### src/rtl/fwft_fifo_param_pkg.sv
// Shared sizing helpers and threshold legality checks for the FWFT FIFO family.
package bonsai_fifo_pkg;

  localparam int DEF_DEPTH_LOG = 4;
  localparam int DEF_AEMPTY    = 1;

  function automatic int fifo_depth(input int depth_log);
    return 1 << depth_log;
  endfunction

  function automatic int default_afull(input int depth_log);
    return fifo_depth(depth_log) - 2;
  endfunction

  function automatic bit thresholds_ok(input int depth_log, input int afull, input int aempty);
    return (depth_log >= 1) && (depth_log <= 10) &&
           (afull >= 1) && (afull <= fifo_depth(depth_log)) &&
           (aempty >= 0) && (aempty < fifo_depth(depth_log));
  endfunction

endpackage

### src/rtl/fwft_fifo_param_if.sv
// Handshake, data and status bundle between a FIFO and the stage driving it.
interface fwft_fifo_if #(
  parameter int P_WIDTH     = 32,
  parameter int P_DEPTH_LOG = 4
);
  logic                   i_clear;
  logic [P_WIDTH-1:0]     i_data;
  logic                   i_enq;
  logic                   i_deq;
  logic [P_WIDTH-1:0]     o_data;
  logic                   o_full;
  logic                   o_empty;
  logic                   o_almost_full;
  logic                   o_almost_empty;
  logic [P_DEPTH_LOG:0]   o_count;
  logic                   o_overrun;
  logic                   o_underrun;

  modport slave (
    input  i_clear, i_data, i_enq, i_deq,
    output o_data, o_full, o_empty, o_almost_full, o_almost_empty,
           o_count, o_overrun, o_underrun
  );

  modport master (
    output i_clear, i_data, i_enq, i_deq,
    input  o_data, o_full, o_empty, o_almost_full, o_almost_empty,
           o_count, o_overrun, o_underrun
  );
endinterface

### src/rtl/fwft_fifo_param_ram.sv
// Simple dual-port storage: synchronous write, asynchronous read, no reset.
module fifo_ram_sdp #(
  parameter int P_WIDTH     = 32,
  parameter int P_DEPTH_LOG = 4
) (
  input  logic                   clk_i,
  input  logic                   we_i,
  input  logic [P_DEPTH_LOG-1:0] waddr_i,
  input  logic [P_WIDTH-1:0]     wdata_i,
  input  logic [P_DEPTH_LOG-1:0] raddr_i,
  output logic [P_WIDTH-1:0]     rdata_o
);
  logic [P_WIDTH-1:0] mem_q [0:(1<<P_DEPTH_LOG)-1];

  always_ff @(posedge clk_i) begin
    if (we_i) mem_q[waddr_i] <= wdata_i;
  end

  assign rdata_o = mem_q[raddr_i];
endmodule

### src/rtl/fwft_fifo_param.sv
// First-word-fall-through FIFO with registered head, occupancy count,
// programmable almost flags and sticky overrun/underrun.
module fwft_fifo_param
  import bonsai_fifo_pkg::*;
#(
  parameter int P_WIDTH     = 32,
  parameter int P_DEPTH_LOG = DEF_DEPTH_LOG,
  parameter int P_AFULL     = default_afull(P_DEPTH_LOG),
  parameter int P_AEMPTY    = DEF_AEMPTY
) (
  input  logic       i_clk,
  input  logic       i_rst_n,
  fwft_fifo_if.slave bus
);
  localparam int                   D        = fifo_depth(P_DEPTH_LOG);
  localparam int                   CW       = P_DEPTH_LOG + 1;
  localparam logic [CW-1:0]        DEPTH_C  = CW'(D);
  localparam logic [CW-1:0]        AFULL_C  = CW'(P_AFULL);
  localparam logic [CW-1:0]        AEMPTY_C = CW'(P_AEMPTY);
  localparam logic [CW-1:0]        ONE_C    = CW'(1);

  if (!thresholds_ok(P_DEPTH_LOG, P_AFULL, P_AEMPTY)) begin : g_param_check
    $error("fwft_fifo_param: illegal P_DEPTH_LOG/P_AFULL/P_AEMPTY combination");
  end

  logic [P_DEPTH_LOG-1:0] wr_ptr_q, wr_ptr_d, rd_ptr_q, rd_ptr_d, rd_next;
  logic [CW-1:0]          count_q, count_d;
  logic [P_WIDTH-1:0]     head_q, head_d, ram_rdata;
  logic                   full_q, empty_q, afull_q, aempty_q;
  logic                   ovr_q, ovr_d, und_q, und_d;
  logic                   wr_ok, rd_ok, ram_we;

  fifo_ram_sdp #(
    .P_WIDTH     (P_WIDTH),
    .P_DEPTH_LOG (P_DEPTH_LOG)
  ) u_ram (
    .clk_i   (i_clk),
    .we_i    (ram_we),
    .waddr_i (wr_ptr_q),
    .wdata_i (bus.i_data),
    .raddr_i (rd_next),
    .rdata_o (ram_rdata)
  );

  always_comb begin
    wr_ok    = bus.i_enq & (~full_q | bus.i_deq);
    rd_ok    = bus.i_deq & ~empty_q;
    rd_next  = rd_ptr_q + P_DEPTH_LOG'(1);
    ram_we   = wr_ok & ~bus.i_clear;
    wr_ptr_d = wr_ptr_q;
    rd_ptr_d = rd_ptr_q;
    count_d  = count_q;
    head_d   = head_q;
    ovr_d    = ovr_q;
    und_d    = und_q;
    if (bus.i_clear) begin
      wr_ptr_d = '0;
      rd_ptr_d = '0;
      count_d  = '0;
      ovr_d    = 1'b0;
      und_d    = 1'b0;
    end else begin
      if (wr_ok) wr_ptr_d = wr_ptr_q + P_DEPTH_LOG'(1);
      if (rd_ok) rd_ptr_d = rd_next;
      count_d = count_q + CW'(wr_ok) - CW'(rd_ok);
      if (bus.i_enq & full_q & ~bus.i_deq) ovr_d = 1'b1;
      if (bus.i_deq & empty_q) und_d = 1'b1;
      // Incoming word becomes head when nothing else will be left to show.
      if (wr_ok && (count_q == CW'(rd_ok))) head_d = bus.i_data;
      else if (rd_ok && (count_q > ONE_C)) head_d = ram_rdata;
    end
  end

  always_ff @(posedge i_clk or negedge i_rst_n) begin
    if (!i_rst_n) begin
      wr_ptr_q <= '0;
      rd_ptr_q <= '0;
      count_q  <= '0;
      head_q   <= '0;
      full_q   <= 1'b0;
      empty_q  <= 1'b1;
      afull_q  <= (AFULL_C == '0);
      aempty_q <= 1'b1;
      ovr_q    <= 1'b0;
      und_q    <= 1'b0;
    end else begin
      wr_ptr_q <= wr_ptr_d;
      rd_ptr_q <= rd_ptr_d;
      count_q  <= count_d;
      head_q   <= head_d;
      full_q   <= (count_d == DEPTH_C);
      empty_q  <= (count_d == '0);
      afull_q  <= (count_d >= AFULL_C);
      aempty_q <= (count_d <= AEMPTY_C);
      ovr_q    <= ovr_d;
      und_q    <= und_d;
    end
  end

  assign bus.o_data         = head_q;
  assign bus.o_count        = count_q;
  assign bus.o_full         = full_q;
  assign bus.o_empty        = empty_q;
  assign bus.o_almost_full  = afull_q;
  assign bus.o_almost_empty = aempty_q;
  assign bus.o_overrun      = ovr_q;
  assign bus.o_underrun     = und_q;
endmodule

### src/flat_wrapper.sv
// flat-port wrapper written by rule: the top's interface ports become plain ports
module fwft_fifo_param_flat import bonsai_fifo_pkg::*;
#(
  parameter int P_WIDTH     = 32,
  parameter int P_DEPTH_LOG = DEF_DEPTH_LOG,
  parameter int P_AFULL     = default_afull(P_DEPTH_LOG),
  parameter int P_AEMPTY    = DEF_AEMPTY
)
  (i_clk, i_rst_n, bus_i_clear, bus_i_data, bus_i_enq, bus_i_deq, bus_o_data, bus_o_full, bus_o_empty, bus_o_almost_full, bus_o_almost_empty, bus_o_count, bus_o_overrun, bus_o_underrun);
  fwft_fifo_if #(.P_WIDTH(P_WIDTH), .P_DEPTH_LOG(P_DEPTH_LOG)) bus_i ();
  input  logic i_clk;
  input  logic i_rst_n;
  input wire logic [$bits(bus_i.i_clear)-1:0] bus_i_clear;
  input wire logic [$bits(bus_i.i_data)-1:0] bus_i_data;
  input wire logic [$bits(bus_i.i_enq)-1:0] bus_i_enq;
  input wire logic [$bits(bus_i.i_deq)-1:0] bus_i_deq;
  output wire logic [$bits(bus_i.o_data)-1:0] bus_o_data;
  output wire logic [$bits(bus_i.o_full)-1:0] bus_o_full;
  output wire logic [$bits(bus_i.o_empty)-1:0] bus_o_empty;
  output wire logic [$bits(bus_i.o_almost_full)-1:0] bus_o_almost_full;
  output wire logic [$bits(bus_i.o_almost_empty)-1:0] bus_o_almost_empty;
  output wire logic [$bits(bus_i.o_count)-1:0] bus_o_count;
  output wire logic [$bits(bus_i.o_overrun)-1:0] bus_o_overrun;
  output wire logic [$bits(bus_i.o_underrun)-1:0] bus_o_underrun;
  assign bus_i.i_clear = bus_i_clear;
  assign bus_i.i_data = bus_i_data;
  assign bus_i.i_enq = bus_i_enq;
  assign bus_i.i_deq = bus_i_deq;
  assign bus_o_data = bus_i.o_data;
  assign bus_o_full = bus_i.o_full;
  assign bus_o_empty = bus_i.o_empty;
  assign bus_o_almost_full = bus_i.o_almost_full;
  assign bus_o_almost_empty = bus_i.o_almost_empty;
  assign bus_o_count = bus_i.o_count;
  assign bus_o_overrun = bus_i.o_overrun;
  assign bus_o_underrun = bus_i.o_underrun;
  fwft_fifo_param #(.P_WIDTH(P_WIDTH), .P_DEPTH_LOG(P_DEPTH_LOG), .P_AFULL(P_AFULL), .P_AEMPTY(P_AEMPTY)) u_core (.i_clk(i_clk), .i_rst_n(i_rst_n), .bus(bus_i));
endmodule
### config.mk
export PLATFORM = asap7
export DESIGN_NAME = fwft_fifo_param_flat
export DESIGN_NICKNAME = d
export VERILOG_FILES = /design/src/rtl/fwft_fifo_param_pkg.sv /design/src/rtl/fwft_fifo_param_if.sv /design/src/rtl/fwft_fifo_param_ram.sv /design/src/rtl/fwft_fifo_param.sv /design/src/flat_wrapper.sv
export SDC_FILE = /design/constraint.sdc
export NUM_CORES = 1
export LEC_CHECK = 0
export BUFFER_PORTS_ARGS = -buffer_cell BUFx2_ASAP7_75t_R
export CORE_MARGIN = 2
export CORE_UTILIZATION = 42
export CORNER = TC
export CTS_BUF_LIST = BUFx8_ASAP7_75t_R
export DETAILED_ROUTE_END_ITERATION = 16
export PLACE_DENSITY = 0.74
export SKIP_CTS_REPAIR_TIMING = 1
export SLEW_MARGIN = 20
export SYNTH_ARGS = -nofsm -noshare
export SYNTH_HDL_FRONTEND = slang
export SYNTH_SLANG_ARGS = --single-unit
### constraint.sdc
# times in ps, capacitances in fF
create_clock -name i_clk -period 370 [get_ports i_clk]
set_input_delay 37 -clock i_clk [delete_from_list [all_inputs] [get_ports i_clk]]
set_output_delay 37 -clock i_clk [all_outputs]
set_load 3 [all_outputs]
==> summary.md, run 1 <==
| Metric | Value |
|---|---|
| Async set or reset register ratio after synthesis | `a little over 9%` |
| Commonest non-fill, non-tap cell in the layout | `AO21x1` |
| Slew @ Worst Pin | `between 150 and 200 ps` |
| Synthesis Warnings | `1` |
| Antenna Nets Post-Route | `0` |
| Die Area | `roughly 1200 µm²` |
| Fin area | `about 410 µm²` |
| Drt initial violations | `roughly 540` |
| Initial Util | `about 43%` |
| Final Wtd Congestion | `0.558` |
| Power, Total | `between 5 and 6 mW` |
| FP Rows | `111` |
| Min cycle time layout | `363 ps` |
| Slew margin rel. | `about two fifths` |
| Pwr dens | `between 10000 and 15000 nW/µm²` |
| Post-synth cell types | `38` |
| Final hold slack | `~9 ps` |
| CTS tree | `built` |
| Max cap viols | `0` |
| Pre-CTS setup slack | `3.50 ps` |
| Critical path class | `flip-flop to flip-flop` |
| Seq cells post-synth | `about 560` |
| Die Wd | `about 34 µm` |
| Avg Cell Area, Syn | `between 0.1 and 0.15 µm²` |
| WP data arrival | `between 400 and 500 ps` |
| Placed cells | `3114` |
| Chip Height | `~34 µm` |
| Fillcell total | `approximately 4400` |
| H-tree depth | `3` |
| Total Wirelength | `approximately 8600 µm` |
| Layout area overhead | `6.46%` |
| Slew Limit Fails | `0` |
| Outcome | `finished clean` |
| WL per Instance | `approximately 2.6 µm` |
| CTS clk-pin slew, worst paths | `around 16 ps` |
| Io pins | `80` |
| Worst Path Max Fanout | `3` |
| Global-route usage over all layers | `~8.5%` |
| # setup viols final | `0` |
| DRC | `0` |
| Max Root-Sink Buffers | `3` |
| Final Core Density | `45.3%` |
| Port bufs | `just under 80` |
| RSZ-0062 raised after global routing | `yes` |
| Clk root buf | `BUFx8` |
| # nets final | `between 2000 and 3000` |
| Post-DP HPWL | `5040 µm` |
| Main synth FF type | `DFFHQNx1` |
| Worst EP required | `446 ps` |
| Layout cell share with drive strength beyond 1 | `between 10% and 20%` |
| Total grt overflow | `0` |
| Seq/Total Area, Yosys | `around 44%` |
| Max Clk Rate | `approximately 2800 MHz` |
| Final hold viol count | `0` |
| CORE AREA | `slightly above 900 µm²` |
| N_diodes | `0` |
| Crit share post-route | `between 90% and 100%` |
| Worst Skew | `between 6 and 7 ps` |
| Leakage | `343 nW` |
| Drt via density | `~8.0` |
| Worst Hold Class | `input port to async pin` |
| CTS Sinks | `563` |
| Vias in the first global route | `22988` |
| Slack of the critical path | `between 7 and 8 ps` |
| Largest net degree at the start of global routing | `78` |
| Setup TNS | `0 ps` |
| Post-Syn Instances | `~2900` |
| Via Count | `26192` |
| VDD IR max | `~4.7 mV` |
| Crit path launch type | `flip-flop` |
| Mapped Area | `between 300 and 400 µm²` |
| Fin cells | `about 3300` |
| Pre-antenna DRT Iters | `4` |
| CP endpoint kind | `flip-flop` |
| Placement Cell Area | `390 µm²` |
| First-pass GRT wire length | `roughly 13000 µm` |
| Clock buffer count from CTS | `69` |
| Commonest non-fill, non-tap cells in the layout | `AO21x1, NOR2x1, DFFHQNx1, INVx1, BUFx2` |
| Worst skew pair latency | `just over 90 ps` |
[critical path: stages, from the launching register on]
cell         delay [ps]
DFFASRHQNx1          70
NAND2x2              19
XNOR2x2              41
AND2x4               21
FAx1                 37
BUFx3                32
BUFx6f               17
AO21x1               18
AO32x1               25
AO21x1               22
OA21x2               24
AND2x2               20
[final cells by class]
class,count,area [µm²],area share (%)
Timing Repair Buffer,222,21.2,5.19
Multi-Input combinational cell,1859,185,45.2
Tie cell,51,2.23,0.545
Clock inverter,38,1.87,0.456
Sequential cell,563,169,41.2
Inverter,186,8.15,1.99
Clock buffer,81,14.2,3.46
Tap cell,278,8.11,1.98
[sequential cells by signal, indices dropped and copies added, names as in the netlist]
register and flops:
u_core.bus.o_underrun 1, u_core.bus.o_data 32, u_core.bus.o_overrun 1, u_core.bus.o_count 5, u_core.bus.o_full 1, u_core.u_ram.mem_q 512
u_core.bus.o_empty 1, u_core.wr_ptr_q 4, u_core.bus.o_almost_full 1, u_core.bus.o_almost_empty 1, u_core.rd_ptr_q 4
[power by group]
part / internal [mW] / switching, mW
clock network: 0.759 / 0.645
registers: 2.41 / 0.253
logic: 0.978 / 0.902
[per-layer routing]
layer | global-route usage (%) | up-vias | routed length [µm]
M1 | - | 9942 | -
M2 | 19.9 | 14405 | 3290
M3 | 16.9 | 1627 | 4080
M4 | 2.55 | 216 | 939
M5 | 1.93 | 2 | 258
M6 | 0 | 0 | 1
M7 | 0 | - | 0
[kinds of logic after synthesis]
logic type                 Yosys count  share of synthesized area [%]
AOI/OAI and AO/OA                  948                           25.3
and+or+nand+nor                    899                           22.3
other                                1                         0.0114
DFF                                563                           43.8
buffers and inverters              444                           8.06
xor gates and xnor gates            11                          0.459
adders and majority gates            1                         0.0531
[final timing paths]
kind,startpoint,endpoint,cells past startpoint,slack [ps]
setup / recovery,u_core.bus.o_empty,u_core.bus.o_full,11,7
hold / removal,i_rst_n,u_core.bus.o_data[5],3,9
setup reg to reg,u_core.bus.o_empty,u_core.bus.o_full,11,7
hold reg to reg,u_core.u_ram.mem_q[1][13],u_core.u_ram.mem_q[1][13],2,70
max in group asynchronous,i_rst_n,u_core.bus.o_data[14],4,274
min in group i_clk,bus_i_data[20],u_core.u_ram.mem_q[13][20],3,9
[Yosys cell counts, types with 7 or more instances]
cell type	instances	area (µm²)
AO21x1	645	56.4
NOR2x1	515	45.1
DFFHQNx1	512	149
INVx1	186	8.14
BUFx2	157	11.4
OA211x2	97	11.3
NAND2x1	70	6.12
OR2x2	67	5.86
AO32x1	66	7.70
OAI21x1	66	7.70
AND4x1	65	6.63
NAND3x1	64	10.3
AOI221x1	61	12.5
DFFASRHQNx1	51	19.3
BUFx3	49	4.29
OR3x1	39	3.41
OR4x1	35	3.57
BUFx4f	21	2.45
BUFx6f	19	2.77
AND3x1	15	1.31
NOR2x2	13	1.90
AND2x2	11	0.962
XNOR2x2	9	1.44
OA21x2	7	0.714
(Power assumes the default switching activity.)
==> run 2: changes to the inputs <==
==> constraint.sdc (replaced) <==
# times in ps, capacitances in fF
create_clock -name i_clk -period 370 [get_ports i_clk]
set_input_delay 0 -clock i_clk [delete_from_list [all_inputs] [get_ports i_clk]]
set_output_delay 0 -clock i_clk [all_outputs]
set_load 3 [all_outputs]
==> summary.md, run 2 (synthesis results as in run 1) <==
| Metric | Value |
|---|---|
| Post-DP HPWL | `5040 µm (about the same)` |
| Crit share post-route | `125% (+27 points)` |
| Placement Cell Area | `389 µm² (-0.19%)` |
| Outcome | `finished with violations` |
| WP data arrival | `534 ps (+95 ps)` |
| Worst Path Max Fanout | `79 (+76)` |
| Io pins | `80 (unchanged)` |
| H-tree depth | `3 (unchanged)` |
| Worst skew pair latency | `90 ps (-2 ps)` |
| Final Core Density | `46.4% (+1.1 points)` |
| Total Wirelength | `8750 µm (+2.0%)` |
| Setup TNS | `-1057 ps (-1057 ps)` |
| Pwr dens | `14400 nW/µm² (-0.96%)` |
| Clk root buf | `BUFx8` |
| Global-route usage over all layers | `8.49% (+0.015 points)` |
| Worst Skew | `5.48 ps (-1.07 ps)` |
| First-pass GRT wire length | `12900 µm (+0.30%)` |
| Vias in the first global route | `23105 (+0.51%)` |
| Clock buffer count from CTS | `69 (unchanged)` |
| HP Start | `bus_i_data[28]` |
| Max Root-Sink Buffers | `3 (unchanged)` |
| Pre-antenna DRT Iters | `4 (unchanged)` |
| Initial Util | `42.5% (unchanged)` |
| Hold depth | `6` |
| Die Area | `1170 µm² (unchanged)` |
| Drt initial violations | `675 (+25%)` |
| VDD IR max | `4.38 mV (-6.4%)` |
| Slew Limit Fails | `0 (unchanged)` |
| CTS tree | `built` |
| Commonest non-fill, non-tap cells in the layout | `AO21x1, NOR2x1, DFFHQNx1, BUFx2, INVx1` |
| Cell Chain, Critical Path | `BUFx10 > OA211x2 > AOI221x1 > AO32x1 > AND4x1 > OR4x1 > OA211x2` |
| Reg2Reg Capture Point | `u_core.bus.o_data[6]` |
| CTS Sinks | `563 (unchanged)` |
| RSZ-0062 raised after global routing | `no` |
| # setup viols final | `17 (+17)` |
| WL per Instance | `2.56 µm (-2.2%)` |
| CORE AREA | `905 µm² (unchanged)` |
| Worst EP required | `441 ps (-6 ps)` |
| Slowest stage cell on the critical path | `OA211x2` |
| CTS clk-pin slew, worst paths | `16 ps (about the same)` |
| Final hold slack | `8.08 ps (-1.06 ps)` |
| Layout area overhead | `9.13%` |
| Setup crit start | `u_core.rd_ptr_q[0]` |
| Min cycle time layout | `463 ps (+101 ps)` |
| Total grt overflow | `0 (unchanged)` |
| Slack of the critical path | `-93.3 ps (-101 ps)` |
| CP endpoint kind | `flip-flop` |
| N_diodes | `0 (unchanged)` |
| Critical path class | `flip-flop to flip-flop` |
| Max cap viols | `0 (unchanged)` |
| Chip Height | `34.3 µm (unchanged)` |
| Commonest non-fill, non-tap cell in the layout | `AO21x1` |
| Largest net degree at the start of global routing | `80 (+2.6%)` |
| Layout cell share with drive strength beyond 1 | `21.1% (+3.7 points)` |
| Fin area | `420 µm² (+2.5%)` |
| Crit path to | `u_core.bus.o_data[6]` |
| Top reg by flops | `u_core.u_ram.mem_q` |
| Final hold viol count | `0 (unchanged)` |
| FP Rows | `111 (unchanged)` |
| Final Wtd Congestion | `0.558 (about the same)` |
| Slew margin rel. | `1.73% (-39 points)` |
| Crit path launch type | `flip-flop` |
| Slew @ Worst Pin | `314 ps (+124 ps)` |
| Leakage | `353 nW (+3.0%)` |
| Max stage delay on crit path | `114 ps (+44 ps)` |
| Via Count | `26992 (+3.1%)` |
| Antenna Nets Post-Route | `0 (unchanged)` |
| Fillcell total | `4381 (-0.39%)` |
| DRC | `0 (unchanged)` |
| # nets final | `3127 (+4.6%)` |
| Most used cell, CP | `OA211x2` |
| Worst R2R Start | `u_core.rd_ptr_q[0]` |
| Worst Hold Class | `input port to flip-flop` |
| Drt via density | `7.89 (-1.2%)` |
| Die Wd | `34.3 µm (unchanged)` |
| Worst R2R Path Depth | `7 (-4)` |
| Max reg flops | `512 (unchanged)` |
| Port bufs | `79 (unchanged)` |
| Flop2flop setup slack | `-93 ps (-101 ps)` |
| Max Clk Rate | `2160 MHz (-22%)` |
| Failing checks | `setup timing` |
[run 2: cell count changes in the layout (fill, tap and decap cells not counted)]
cell | previous run | this run
BUFx6f | 49 | 45
BUFx8 | 81 | 86
INVx5 | 0 | 1
BUFx10 | 6 | 4
BUFx2 | 119 | 260
INVx1 | 216 | 218
INVx4 | 3 | 0
BUFx3 | 48 | 50
[run 2: power breakdown]
group / internal [mW] / total (mW) / switching (mW)
combinational: 1.01 / 1.92 / 0.913
sequential: 2.41 / 2.66 / 0.255
clock: 0.803 / 1.45 / 0.649
total: 4.22 / 6.04 / 1.82
[run 2: worst max-delay path: cells and delay by family (launching register included)]
family	cells	cell delay (ps)
AO/OA/AOI/OAI	4	191
buffers and inverters	1	36
flip-flops	1	69
AND/OR/NAND/NOR	2	51
[run 2: how the worst min path moves through the flow]
| stage | slack (ps) | endpoint |
|---|---|---|
| 2_1_floorplan | -27 | u_core.bus.o_almost_empty |
| 3_3_place_gp | 31 | u_core.bus.o_data[25] |
| 3_5_place_dp | 31 | u_core.bus.o_data[25] |
| 4_1_cts | -71 | u_core.bus.o_data[25] |
| 5_1_grt | 5 | u_core.bus.o_data[20] |
| 6_report | 8 | u_core.bus.o_data[28] |
[run 2: cell type report]
cell class | instances | area [µm²] | share of cell area [%]
multi-input cells | 1859 | 185 | 44.1
flip-flops and latches | 563 | 169 | 40.2
repair buffers | 359 | 30.7 | 7.31
clock buffers | 86 | 15.0 | 3.58
inverters | 186 | 8.14 | 1.94
well taps | 278 | 8.11 | 1.93
tie cells | 51 | 2.23 | 0.531
clock inverters | 38 | 1.81 | 0.431
[run 2: through the flow]
step	power, mW	setup slack [ps]	std cells
final	6.04	-93.3	3420
after global routing	6.20	1.80	3420
after CTS	5.98	6.41	3235
after detailed placement	4.56	7.18	3111
after global placement	4.55	9.80	3111
after floorplan	4.29	-18.0	2917
[run 2: layer usage]
metal / vias up / GRT usage [%] / wire, µm
M6: 0 / 0 / 0
M7: - / 0 / 0
M5: 0 / 1.70 / 190
M3: 1666 / 17.4 / 4270
M1: 10221 / - / -
M2: 14903 / 20.0 / 3370
M4: 202 / 2.14 / 921
==> run 3: changes to the inputs <==
Settings changed: ABC_AREA from default to 1, RECOVER_POWER from default to 50.
==> summary.md, run 3 <==
| Metric | Value |
|---|---|
| DRC | `0 (unchanged)` |
| CTS Sinks | `563 (unchanged)` |
| Max cap viols | `0 (unchanged)` |
| Total Wirelength | `8660 µm (-1.1%)` |
| Top reg by flops | `u_core.u_ram.mem_q` |
| Placement Cell Area | `402 µm² (+3.2%)` |
| Outcome | `finished clean` |
| CORE AREA | `936 µm² (+3.4%)` |
| Slew Limit Fails | `0 (unchanged)` |
| # nets final | `3236 (+3.5%)` |
| Antenna Nets Post-Route | `0 (unchanged)` |
| Avg Cell Area, Syn | `0.130 µm² (-2.8%)` |
| WL per Instance | `2.45 µm (-4.3%)` |
| Fin area | `428 µm² (+1.9%)` |
| FP Rows | `113 (+1.8%)` |
| Port bufs | `79 (unchanged)` |
| Worst skew pair latency | `90 ps (about the same)` |
| Worst EP required | `452 ps (+12 ps)` |
| Clock buffer count from CTS | `69 (unchanged)` |
| Cell Int Power | `4.12 mW (-2.4%)` |
| Crit share post-route | `94.7% (-31 points)` |
| Pwr dens | `14900 nW/µm² (+3.4%)` |
| Die Wd | `34.8 µm (+1.4%)` |
| Setup TNS | `0 ps (+1057 ps)` |
| Synthesis Warnings | `1 (unchanged)` |
| Layout cell share with drive strength beyond 1 | `18.5% (-2.6 points)` |
| Slew @ Worst Pin | `192 ps (-123 ps)` |
| Largest net degree at the start of global routing | `97 (+21%)` |
| Power, Total | `6.36 mW (+5.4%)` |
| Commonest non-fill, non-tap cells in the layout | `NOR2x1, DFFHQNx1, AO21x1, NAND2x1, BUFx2` |
| Die Area | `1210 µm² (+2.9%)` |
| Synth top area share | `37.6% (-1.2 points)` |
| WP data arrival | `433 ps (-101 ps)` |
| Max reg flops | `512 (unchanged)` |
| Layout area overhead | `7.76%` |
| Min cycle time layout | `350 ps (-113 ps)` |
| Seq cells post-synth | `563 (unchanged)` |
| Io pins | `80 (unchanged)` |
| Seq/Total Area, Yosys | `42.5% (-1.4 points)` |
| Worst Path Max Fanout | `32 (-59%)` |
| Worst Skew | `6.01 ps (+0.530 ps)` |
| Top-count cell post-synth | `NOR2x1` |
| Leading cell types by total area after synthesis | `DFFHQNx1, NOR2x1, AO21x1` |
| Post-synth cell types | `29 (-24%)` |
| Reg power frac | `40.7% (-3.4 points)` |
| Post-Syn Instances | `3045 (+6.2%)` |
| Main synth FF type | `DFFHQNx1` |
| # setup viols final | `0 (-17)` |
| Worst Hold Class | `input port to flip-flop` |
| Slew margin rel. | `40.1% (+38 points)` |
| H-tree depth | `3 (unchanged)` |
| Chip Height | `34.8 µm (+1.4%)` |
| Commonest non-fill, non-tap cell in the layout | `NOR2x1` |
| N_diodes | `0 (unchanged)` |
| Clk root buf | `BUFx8` |
| Drt initial violations | `475 (-30%)` |
| Final Wtd Congestion | `0.551 (-1.3%)` |
| Mapped Area | `397 µm² (+3.2%)` |
| Vias in the first global route | `22749 (-1.5%)` |
| Cell taking the most area after synthesis | `DFFHQNx1` |
| Flop2flop setup slack | `20 ps (+113 ps)` |
| Via Count | `26365 (-2.3%)` |
| Crit path launch type | `flip-flop` |
| Leakage | `378 nW (+6.8%)` |
| Async set or reset register ratio after synthesis | `9.06% (unchanged)` |
| Top cells by count, synth | `NOR2x1, DFFHQNx1, AO21x1` |
| Total grt overflow | `0 (unchanged)` |
| Sw Share | `35.2% (+5.1 points)` |
| CTS tree | `built` |
| Clk pwr share | `22.3% (-1.8 points)` |
| Max Root-Sink Buffers | `3 (unchanged)` |
| Initial Util | `42.4% (-0.084 points)` |
| Global-route usage over all layers | `8.43% (-0.062 points)` |
| CTS clk-pin slew, worst paths | `16 ps (about the same)` |
| Max Clk Rate | `2850 MHz (+32%)` |
| Drt via density | `7.46 (-5.5%)` |
| Post-DP HPWL | `5100 µm (+1.2%)` |
| Switch Pwr | `2.24 mW (+23%)` |
| Pre-antenna DRT Iters | `6 (+2)` |
| VDD IR max | `7.77 mV (+77%)` |
| Critical path class | `flip-flop to flip-flop` |
| Combinational power share | `37.0% (+5.2 points)` |
| First-pass GRT wire length | `12900 µm (about the same)` |
| RSZ-0062 raised after global routing | `no` |
| CP endpoint kind | `flip-flop` |
| Final hold viol count | `0 (unchanged)` |
-- run 3: changes by cell type after synthesis, moves of 96 or more --
cell,previous run,this run
OA211x2,97,0
AO21x1,645,391
NAND2x1,70,264
NOR2x1,515,655
OAI21x1,66,167
OAI22x1,0,96
OA21x2,7,129
AOI21x1,2,129
-- run 3: layout make-up --
class	instances	area, µm²
flip-flops and latches	563	169
well taps	283	8.25
inverters	190	8.40
clock buffers	81	14.2
repair buffers	312	26.6
multi-input cells	2011	198
clock inverters	43	2.16
fillers	4520	508
tie cells	51	2.23
-- run 3: cell families (layout without fill, tap and decap cells) --
logic type | Yosys count | in the layout | synth area share, %
AO/OA/AOI/OAI | 949 | 949 | 25.5
buffers and inverters | 470 | 626 | 7.80
adder cells (fa/ha/maj) | 1 | 1 | 0.0514
flip-flops | 563 | 563 | 42.5
XOR/XNOR | 6 | 6 | 0.242
other | 1 | 51 | 0.0110
AND/OR/NAND/NOR | 1055 | 1055 | 24.0
-- run 3: final timing paths --
check	depth (start not counted)	startpoint	end
hold / removal	5	bus_i_data[30]	u_core.u_ram.mem_q[7][30]
setup / recovery	7	u_core.bus.o_full	u_core.u_ram.mem_q[5][20]
setup reg to reg	7	u_core.bus.o_full	u_core.u_ram.mem_q[5][20]
max in group asynchronous	7	i_rst_n	u_core.bus.o_data[3]
hold reg to reg	2	u_core.u_ram.mem_q[14][22]	u_core.u_ram.mem_q[14][22]
min in group asynchronous	6	i_rst_n	u_core.bus.o_data[8]
-- run 3: per-layer routing --
metal  routed length [µm]  part of all wire [%]  vias up  global-route usage [%]
M7                      0                     0        -                       0
M2                   3460                    40    14718                    20.7
M5                    166                   1.9        0                    1.39
M3                   4090                    47     1332                    16.6
M4                    945                    11      152                    2.37
M1                      -                     -    10163                       -
M6                      0                     0        0                       0
-- run 3: stage by stage --
stage | cells | setup slack (ps) | hold slack (ps) | utilization, %
floorplan | 3095 | 0.741 | -26.7 | -
global placement | 3258 | 35.7 | 36.5 | 42.9
detailed placement | 3258 | 33.2 | 36.1 | 42.9
CTS | 3382 | 30.7 | -68.5 | 44.7
global route | 3534 | 4.61 | 2.41 | 45.7
finish | 3534 | 19.5 | 7.92 | 45.7
-- run 3: critical path, stage by stage (launching register included) --
cell and delay, ps:
DFFASRHQNx1 62, OAI21x1 24, NOR2x1 31, AND3x1 40
AND2x2 27, BUFx2 78, NOR2x1 28, AO21x1 27
-- run 3: power groups by stage --
stage / combinational, mW / sequential (mW) / clock (mW)
floorplan: 2.00 / 2.62 / 0
global placement: 2.29 / 2.64 / 0
detailed placement: 2.30 / 2.64 / 0
CTS: 2.31 / 2.59 / 1.43
global route: 2.48 / 2.61 / 1.49
finish: 2.35 / 2.59 / 1.42
